File: src/rtl/latch_bank_reader.sv
// Read-side sequencer for gated D-latch storage banks: bursts of settled reads onto a valid/ready stream.
// Optional parity checking is built when LATCH_RD_PARITY_EN is defined.
module latch_bank_reader #(
  parameter int WIDTH  = 8,
  parameter int AW     = 4,
  parameter int SETTLE = 2
) (
  input  logic             clk,
  input  logic             reset,
  input  logic             start,
  input  logic [AW-1:0]    base,
  input  logic [AW:0]      len,
  output logic             busy,
  output logic             done,
  output logic [AW-1:0]    lat_addr,
  output logic             lat_hold,
  input  logic [WIDTH-1:0] lat_q,
  output logic [WIDTH-1:0] out_data,
  output logic             out_valid,
`ifdef LATCH_RD_PARITY_EN
  input  logic             lat_par,
  output logic             out_perr,
`endif
  input  logic             out_ready
);

  localparam logic [1:0] ST_IDLE    = 2'd0;
  localparam logic [1:0] ST_SETTLE  = 2'd1;
  localparam logic [1:0] ST_PRESENT = 2'd2;

  // The counter walks 0..SETTLE, so capture lands SETTLE+1 edges after the address moved.
  localparam logic [3:0] SETTLE_LAST = 4'(SETTLE);
  localparam logic [AW:0] LEN_ONE    = (AW+1)'(1);

  logic [1:0]  state;
  logic [3:0]  settle_cnt;
  logic [AW:0] remaining;

  logic handshake;
  assign handshake = out_valid & out_ready;

  // NOTE: every state register uses non-blocking assignment so all updates see pre-edge values.
  always_ff @(posedge clk or negedge reset) begin
    if (!reset) begin
      state      <= ST_IDLE;
      settle_cnt <= '0;
      remaining  <= '0;
      busy       <= 1'b0;
      done       <= 1'b0;
      lat_addr   <= '0;
      lat_hold   <= 1'b0;
      out_data   <= '0;
      out_valid  <= 1'b0;
`ifdef LATCH_RD_PARITY_EN
      out_perr   <= 1'b0;
`endif
    end else begin
      done <= 1'b0;
      case (state)
        ST_IDLE: begin
          if (start) begin
            if (len == '0) begin
              done <= 1'b1;
            end else begin
              lat_addr   <= base;
              remaining  <= len;
              lat_hold   <= 1'b1;
              busy       <= 1'b1;
              settle_cnt <= '0;
              state      <= ST_SETTLE;
            end
          end
        end

        ST_SETTLE: begin
          if (settle_cnt == SETTLE_LAST) begin
            out_data  <= lat_q;
            out_valid <= 1'b1;
`ifdef LATCH_RD_PARITY_EN
            out_perr  <= (^lat_q) ^ lat_par;
`endif
            state     <= ST_PRESENT;
          end else begin
            settle_cnt <= settle_cnt + 4'd1;
          end
        end

        ST_PRESENT: begin
          if (handshake) begin
            out_valid <= 1'b0;
            remaining <= remaining - 1'b1;
            if (remaining == LEN_ONE) begin
              busy     <= 1'b0;
              lat_hold <= 1'b0;
              done     <= 1'b1;
              state    <= ST_IDLE;
            end else begin
              // Natural AW-bit overflow gives the silent wrap past the top address.
              lat_addr   <= lat_addr + 1'b1;
              settle_cnt <= '0;
              state      <= ST_SETTLE;
            end
          end
        end

        default: state <= ST_IDLE;
      endcase
    end
  end

endmodule
File: config.mk
export PLATFORM = ihp-sg13g2
export DESIGN_NAME = latch_bank_reader
export DESIGN_NICKNAME = d
export VERILOG_FILES = /design/src/rtl/latch_bank_reader.sv
export SDC_FILE = /design/constraint.sdc
export NUM_CORES = 1
export LEC_CHECK = 0
export ABC_AREA = 1
export BUFFER_PORTS_ARGS = -buffer_cell sg13g2_buf_1
export CAP_MARGIN = 20
export CELL_PAD_IN_SITES_DETAIL_PLACEMENT = 1
export CELL_PAD_IN_SITES_GLOBAL_PLACEMENT = 1
export CORE_UTILIZATION = 45
export CTS_BUF_LIST = sg13g2_buf_4 sg13g2_buf_8 sg13g2_buf_16
export CTS_CLUSTER_DIAMETER = 50
export CTS_CLUSTER_SIZE = 6
export DETAILED_ROUTE_END_ITERATION = 10
export PLACE_DENSITY = 0.84
export SETUP_SLACK_MARGIN = 0.3
export SLEW_MARGIN = 20
export SYNTH_ARGS = -nofsm -noshare
export SYNTH_HDL_FRONTEND = slang
export SYNTH_SLANG_ARGS = --single-unit
File: constraint.sdc
create_clock -name clk -period 2.2 [get_ports clk]
set_clock_uncertainty 0.2 [all_clocks]
set_input_delay 0 -clock clk [delete_from_list [all_inputs] [get_ports clk]]
set_output_delay 0 -clock clk [all_outputs]
set_load 0.02 [all_outputs]
Yosys cells after proc, flatten, opt, wreduce, memory -nomap -nowiden. Cells that the tools add are included. W data, S select, Z words.

Reductions and logical operators: 12. $add $sub $neg: 3. Muxes and demuxes: 34. Equal/unequal tests: 11. Bitwise gates (word level): 1.

Operators with widths (count): $mux W4 (9); $mux W5 (3); $ne A2 B2 Y1 const B (7); $pmux W4 S3 (1); $mux W1 (11); $pmux W5 S2 (1); $reduce_and A5 Y1 (2); $add A4 B1 Y4 const B (2); $mux W2 (4); $pmux W4 S2 (1); $reduce_and A4 Y1 (2); $pmux W1 S2 (3); $pmux W2 S3 (1); $reduce_and A6 Y1 (1); $eq A5 B1 Y1 const B (1); $logic_not A5 Y1 (1); $sub A5 B1 Y5 const B (1); $eq A4 B2 Y1 const B (1); $reduce_bool A2 Y1 (2); $reduce_and A3 Y1 (1); $reduce_bool A3 Y1 (1); $eq A2 B1 Y1 const B (1); $eq A2 B2 Y1 const B (1); $logic_not A2 Y1 (1); other kinds (2) (2).

Register bits after elaboration: 26. Bits of input ports: 21. Logic and storage cells: 69. Output and inout bits: 16.

Depth between registers and ports, before layout. Gate-level depths: netlist of the first run.

Word-level depth: 4. Gate-level depth with buffers: 9.

Least setup slack after synthesis of the first run. OpenSTA, ideal clock, no wires.

Path kind: flip-flop to flip-flop. Start: register out_valid. End: register remaining[4]. Required time: 1.883 ns. Buffers on the path: 0. Path slack: 1.100 ns. Period minus slack after synthesis: 1.100 ns. Data arrival time: 0.783 ns. Stages on the path, launching flop included: 9. Path through: dfrbpq_1 > nand2_2 > nand2_2 > nand2_2 > nor2_2 > nand2_2 > nor2_2 > nand2_1 > nand2_1.

Word-level cells in the longest chain between the ends: 3.

RTL lines: start: declaration (line 19) `output logic out_valid,`; start signal: assignment (line 53) `out_valid <= 1'b0;`; start signal: assignment (line 78) `out_valid <= 1'b1;`; start signal: assignment (line 90) `out_valid <= 1'b0;`; $and A1 B1 Y1 (line 40) `assign handshake = out_valid & out_ready;`; $ne A2 B2 Y1 (no line); $reduce_and A4 Y1 (no line); end signal: assignment (line 66) `remaining <= len;`; end signal: assignment (line 91) `remaining <= remaining - 1'b1;`; end: declaration (line 37) `logic [AW:0] remaining;`.

No other way between the ends. A chain may end at the register's enable or synchronous reset.

Final worst setup path of the first run.
Start: register state[1]. End: register done.

Word-level cells in the longest chain between the ends: 2. Elaborated cells on any way between the ends: 3. Classes of those cells: eq/ne (1); mux (1); reduce/logical (1).

RTL lines: start: declaration (line 35) `logic [1:0] state;`; start signal: assignment (line 45) `state <= ST_IDLE;`; start signal: assignment (line 70) `state <= ST_SETTLE;`; start signal: assignment (line 82) `state <= ST_PRESENT;`; $eq A2 B2 Y1 or $logic_not A2 Y1 (tied branches) (line 59) `case (state)`; $pmux W1 S2 * (line 59); end signal: assignment (line 49) `done <= 1'b0;`; end signal: assignment (line 58) `done <= 1'b0;`; end signal: assignment (line 63) `done <= 1'b1;`; end: declaration (line 14) `output logic done,`.

Mark *: on every way between the ends. The rest lies on a longest branch, timed or not.

==> results.md, run 1 <==
* Reg2reg setup slack at 520 ps
* Tcrit/Tclk final at 0.764
* Fin util at 0.604
* # Taps at 0
* All-layer global routing usage at 0.0650
* Startpoint types: flop
* Max-fanout violation count at 0
* Clock sink count at 26
* Reg2Reg Capture Point: done
* Area occupied by registers at 0.00127 mm^2
* H-tree depth at 2
* Via density at roughly 5.5
* Final Max Tran Viols at 0
* Yosys reg bits at 26
* CTS tree: built
* Boundary pin count at 37
* CP Cell Sequence: inv_4 -> nor2_2 -> inv_1 -> buf_1 -> nor2_1 -> nor2b_1 -> a21o_1 -> dlygate4sd3_1
* Worst path required time at ~2100 ps
* Hold Crit Endpoint: remaining[2]
* Number of antenna violations at the first check in global routing at 0
* Avg Cell Area, Syn at ~15 um^2
* Final #Nets at around 260
* Critical Path AT at roughly 1600 ps
* CP Max Fanout at 6
* Max Fclk at 0.595 GHz
* Num CTS Buffers at 5
* Antenna Cells at 0
* DIE HEIGHT at ~110 um
* Core area at around 0.0054 mm^2
* Die area at between 0.01 and 0.015 mm^2
* # rows at 19
* Slew @ Worst Pin at around 230 ps
* Via Count at 1277
* RSZ-0062 raised after global routing: false
* Mapped Nets at around 190
* Setup slack after layout at 518 ps
* Port bufs at 36
* Fillers at around 380
* Cell family with most CP delay: buffers and inverters
* PD cells at between 500 and 600 mW/mm^2
* Seq/Total Area, Yosys at 0.496
* Mapped Cells at ~170
* Post_cts resized at 0
* Clk Latency, worst-skew pair at ~190 ps
* Clk buf depth at 2
* Clock root buffer: buf_4
* Reg2reg path depth at 8
* Static Leak at 125 nW
* Slowest CP cell: dlygate4sd3_1
* Post-DRT Antenna Nets at 0
* Yosys warnings at 1
* Slowest stage delay, CP at ~360 ps
* Number of global-route vias before repair at 1398
* Overflow after GRT at 0
* Status: complete, no violations
* Die width at between 100 and 150 um
* Clock slew at reported path FFs at approximately 50 ps
* Final setup violation count at 0
* DR WL/cell at 23.2 um
* Most common cell after layout, fill and taps aside: nand2_1
* Largest net degree at the start of global routing at 9
* CP bufs+invs at 4
* Maximum vdd drop at 7100 uV
* Initial Util at 0.477
* Most frequent cells in the layout: nand2_1, buf_1, dfrbpq_1, dlygate4sd3_1
* Hold path cells at 2
* DP HPWL at 4070 um
* Crit path time final at roughly 1700 ps
* Worst hold start: remaining[2]
* 1st-iter DRT viols at 64
* Hold WC Path Type: flop to flop
* Element type at the critical path end: flop
* Worst r2r src: state[1]
* Placer congestion estimate at roughly 0.47
* Ratio of cells with drive above 1 in the final layout at 0.0983
* Multi-input gate area at about 0.0011 mm^2
* Synth-to-Final Area Change at 26.4%
* Global-route wire length before repair at approximately 8900 um
* Yosys cell types at 24
* Drt drc at 0
* DP Worst Slack at between 700 and 800 ps
* Hold Vio Cnt, Final at 0
* Mapped Area at ~0.0026 mm^2
* Final WL at about 5400 um
* DRT Pass-1 Iters at 4
* Final setup TNS at 0 ps
* Slew margin rel. at 0.910
* Setup Crit Path Kind: flop to flop
* Max-cap violation count at 0
[power breakdown]
| group | internal [W] | switching, W | total (W) |
|---|---|---|---|
| clock | 0.0000869 | 0.000104 | 0.000191 |
| combinational | 0.000284 | 0.000392 | 0.000677 |
| sequential | 0.000943 | 0.000119 | 0.00106 |
| total | 0.00131 | 0.000615 | 0.00193 |
[timing repair]
| action | in CTS | in global routing |
|---|---|---|
| setup buffers | 0 | 0 |
| endpoints found under the hold margin | 26 | 0 |
| hold buffers | 21 | 0 |
[cells by family after synthesis]
group	after synthesis	share of synthesized area
simple gates	96	0.310
flops	26	0.496
buf+inv	18	0.0580
compound gates	14	0.0516
mux	8	0.0565
xor+xnor	5	0.0283
[worst reg2reg max path, stage delays in order (launching register included)]
cell	delay (ps)
dfrbpq_1	250
inv_4	50
nor2_2	110
inv_1	130
buf_1	150
nor2_1	100
nor2b_1	120
a21o_1	90
dlygate4sd3_1	360
[Yosys cell counts]
cell	count	area share
dfrbpq_1	26	0.50
mux2_1	8	0.057
nand3b_1	1	0.0049
inv_1	11	0.023
inv_4	2	0.0085
nand2b_1	4	0.014
a22oi_1	1	0.0042
nor2b_1	2	0.0071
a21oi_1	5	0.018
a21o_1	1	0.0049
nor2_2	8	0.034
nand2_1	51	0.14
nor3_1	3	0.011
buf_8	1	0.0092
inv_2	1	0.0028
nand2_2	5	0.021
xnor2_1	5	0.028
nand3_1	7	0.025
nor2_1	13	0.037
nand2b_2	1	0.0057
nor3_2	1	0.0064
o21ai_1	7	0.025
buf_1	1	0.0028
buf_4	2	0.011
[routing by layer]
layer / wire length [um] / GRT usage / part of all wire / vias up
Metal1: - / - / - / 678
Metal2: 3080 / 0.176 / 0.57 / 586
Metal3: 2320 / 0.0946 / 0.43 / 13
Metal4: 33 / 0 / 0.0061 / 0
Metal5: 0 / 0 / 0 / -
[cell type report]
type	count	share of cell area
clock inverter	2	0.00335
sequential	26	0.392
timing repair buffer	64	0.202
multi-input combinational	123	0.353
clock buffer	5	0.0224
inverter	14	0.0274
[per-stage QoR]
step,hold slack (ps),std cells,area (um^2),power [W]
after floorplan,-103,167,2570,0.00152
after global placement,-11.8,206,2820,0.00168
after detailed placement,-8.09,206,2820,0.00172
after CTS,105,234,3250,0.00193
after global routing,118,234,3250,0.00205
final,99.5,234,3250,0.00193
[worst max-delay path by stage]
stage	cells past startpoint	start	end	slack, ps
after floorplan	8	out_valid	remaining[4]	1100
after global routing	8	state[1]	done	390
after global placement	11	state[1]	remaining[4]	830
final	8	state[1]	done	520
after detailed placement	10	state[0]	remaining[4]	750
after CTS	8	state[1]	done	510
[sequential cells by signal, indices dropped and copies added, names as in the netlist]
| signal | cells |
|---|---|
| lat_hold | 1 |
| remaining | 5 |
| out_valid | 1 |
| out_data | 8 |
| settle_cnt | 4 |
| done | 1 |
| state | 2 |
| lat_addr | 4 |
(Power assumes the default switching activity.)
==> run 2, diff against run 1 <==
Settings changed: CORE_UTILIZATION 45 to 42, PLACE_DENSITY 0.84 to 0.79.
Clock period 2.2 ns to 1.69 ns, I/O delays scaled along.
==> run 2 against run 1 <==
Net effect: final area is 0.34% higher; utilization shrank 5.0 points; fmax grew 29%; sequential share of layout area decreased by 0.13 points; die area increased by 4.9%; non-clock buffer count is 2 higher; clock-buffer cell count unchanged; critical endpoint is now remaining[4]; largest cell class unchanged.
==> results.md, run 2 (synthesis gave the netlist of run 1 again) <==
* All-layer global routing usage at 0.0650 (about the same)
* Worst path required time at 1570 ps (was 2080 ps)
* Number of flip-flops under the largest register name at 8 (unchanged)
* Most flops, register: out_data (unchanged)
* DP HPWL at 4140 um (was 4070 um)
* Largest regs: out_data (8), remaining (5) (unchanged)
* Antenna Cells at 0 (unchanged)
* Die width at 113 um (was 111 um)
* Critical Path AT at 1180 ps (was 1560 ps)
* Reg2reg setup slack at 390 ps (was 520 ps)
* Maximum vdd drop at 6130 uV (was 7100 uV)
* Post-DRT Antenna Nets at 0 (unchanged)
* Largest net degree at the start of global routing at 9 (unchanged)
* Clk buf depth at 2 (unchanged)
* Final setup violation count at 0 (unchanged)
* Slew margin rel. at 0.900 (was 0.910)
* Worst r2r src: state[0] (was state[1])
* Placer congestion estimate at 0.457 (was 0.472)
* RSZ-0062 raised after global routing: true (was false)
* Hold Vio Cnt, Final at 0 (unchanged)
* Reg2Reg Capture Point: remaining[4] (was done)
* Most common cell after layout, fill and taps aside: nand2_1 (unchanged)
* Setup Crit Path Kind: flop to flop (unchanged)
* H-tree depth at 2 (unchanged)
* # Taps at 0 (unchanged)
* Crit path time final at 1300 ps (was 1680 ps)
* Final WL at 5680 um (was 5440 um)
* Number of antenna violations at the first check in global routing at 0 (unchanged)
* Clk Latency, worst-skew pair at 200 ps (was 190 ps)
* Max Fclk at 0.768 GHz (was 0.595 GHz)
* Tcrit/Tclk final at 0.770 (was 0.764)
* Final #Nets at 257 (was 255)
* DIE HEIGHT at 113 um (was 111 um)
* Power Total at 0.00251 W (was 0.00193 W)
* Fin util at 0.554 (was 0.604)
* Worst hold start: remaining[2] (unchanged)
* 1st-iter DRT viols at 66 (was 64)
* Max-cap violation count at 0 (unchanged)
* Number of global-route vias before repair at 1371 (was 1398)
* Global-route wire length before repair at 9160 um (was 8910 um)
* Slew @ Worst Pin at 251 ps (was 225 ps)
* Clock root buffer: buf_4 (unchanged)
* Hold WC Path Type: flop to flop (unchanged)
* Die area at 0.0128 mm^2 (was 0.0122 mm^2)
* Most frequent cells in the layout: nand2_1, buf_1, dfrbpq_1, dlygate4sd3_1, nor2_1 (was nand2_1, buf_1, dfrbpq_1, dlygate4sd3_1)
* Core area at 0.00588 mm^2 (was 0.00538 mm^2)
* Boundary pin count at 37 (unchanged)
* Synth-to-Final Area Change at 26.9% (was 26.4%)
* WHS at 103 ps (was 99.5 ps)
* CTS tree: built (unchanged)
* Via Count at 1263 (was 1277)
* Clock slew at reported path FFs at 50 ps (about the same)
* # rows at 20 (was 19)
* Static Leak at 154 nW (was 125 nW)
* Drt drc at 0 (unchanged)
* Num CTS Buffers at 5 (unchanged)
* Port bufs at 36 (unchanged)
* Initial Util at 0.437 (was 0.477)
* Finished layout cell area at 0.00326 mm^2 (was 0.00325 mm^2)
* PD cells at 770 mW/mm^2 (was 594 mW/mm^2)
* Hold path cells at 2 (unchanged)
* Overflow after GRT at 0 (unchanged)
* Max-fanout violation count at 0 (unchanged)
* Ratio of cells with drive above 1 in the final layout at 0.110 (was 0.0983)
* Startpoint types: flop (unchanged)
* Via density at 5.35 (was 5.46)
* CP Max Fanout at 8 (was 6)
* Element type at the critical path end: flop (unchanged)
* Reg2reg path depth at 9 (was 8)
* DRT Pass-1 Iters at 4 (unchanged)
* Status: complete, no violations (unchanged)
* Clock sink count at 26 (unchanged)
* Area after DPL at 0.00282 mm^2 (unchanged)
* Hold Crit Endpoint: remaining[2] (unchanged)
* Final setup TNS at 0 ps (unchanged)
* DR WL/cell at 24.0 um (was 23.2 um)
* Final Max Tran Viols at 0 (unchanged)
-- run 2: worst max-delay path by stage --
stage / from / endpoint / slack [ps] / depth (start not counted)
after floorplan: out_valid / remaining[4] / 590 / 8
after global placement: state[0] / out_data[6] / 390 / 6
after detailed placement: state[0] / out_data[4] / 370 / 6
after CTS: state[1] / lat_addr[0] / 350 / 7
after global routing: state[1] / lat_addr[0] / 290 / 7
final: state[0] / remaining[4] / 390 / 9
-- run 2: repair_timing --
item | 4_1_cts | 5_1_grt
setup buffers | 0 | 3
gates resized for setup | 0 | 3
hold endpoints to repair | 26 | 0
hold buffers | 20 | 0
setup endpoints to repair | 0 | 19
-- run 2: cell type report --
| class | instances | area [um^2] |
|---|---|---|
| Clock buffer | 5 | 72.6 |
| Clock inverter | 2 | 10.9 |
| Fill cell | 429 | 2620 |
| Inverter | 14 | 90.7 |
| Multi-Input combinational cell | 123 | 1140 |
| Sequential cell | 26 | 1270 |
| Timing Repair Buffer | 66 | 664 |
-- run 2: worst max-delay path, stage by stage (launching register included) --
cell      delay, ps
dfrbpq_1        260
nor2_2          110
nand2_2          60
nand2_2          80
nor2_2          140
nand2_2          70
buf_2           130
nor2_2           50
nand2_1          50
nand2_1          30
-- run 2: through the flow --
stage / std cells / setup slack [ps]
finish: 236 / 389
global route: 236 / 289
CTS: 233 / 352
detailed placement: 206 / 374
global placement: 206 / 390
floorplan: 167 / 590
-- run 2: layer usage --
metal | part of all wire | track usage | wire length (um)
Metal4 | 0.0095 | 0 | 54
Metal2 | 0.62 | 0.184 | 3520
Metal5 | 0 | 0 | 0
Metal3 | 0.37 | 0.0886 | 2100
-- run 2: power breakdown --
part | internal, W | switching (W) | total, W
Clock | 0.000113 | 0.000131 | 0.000244
Sequential | 0.00123 | 0.000154 | 0.00138
Combinational | 0.000378 | 0.000505 | 0.000883
Total | 0.00172 | 0.000789 | 0.00251
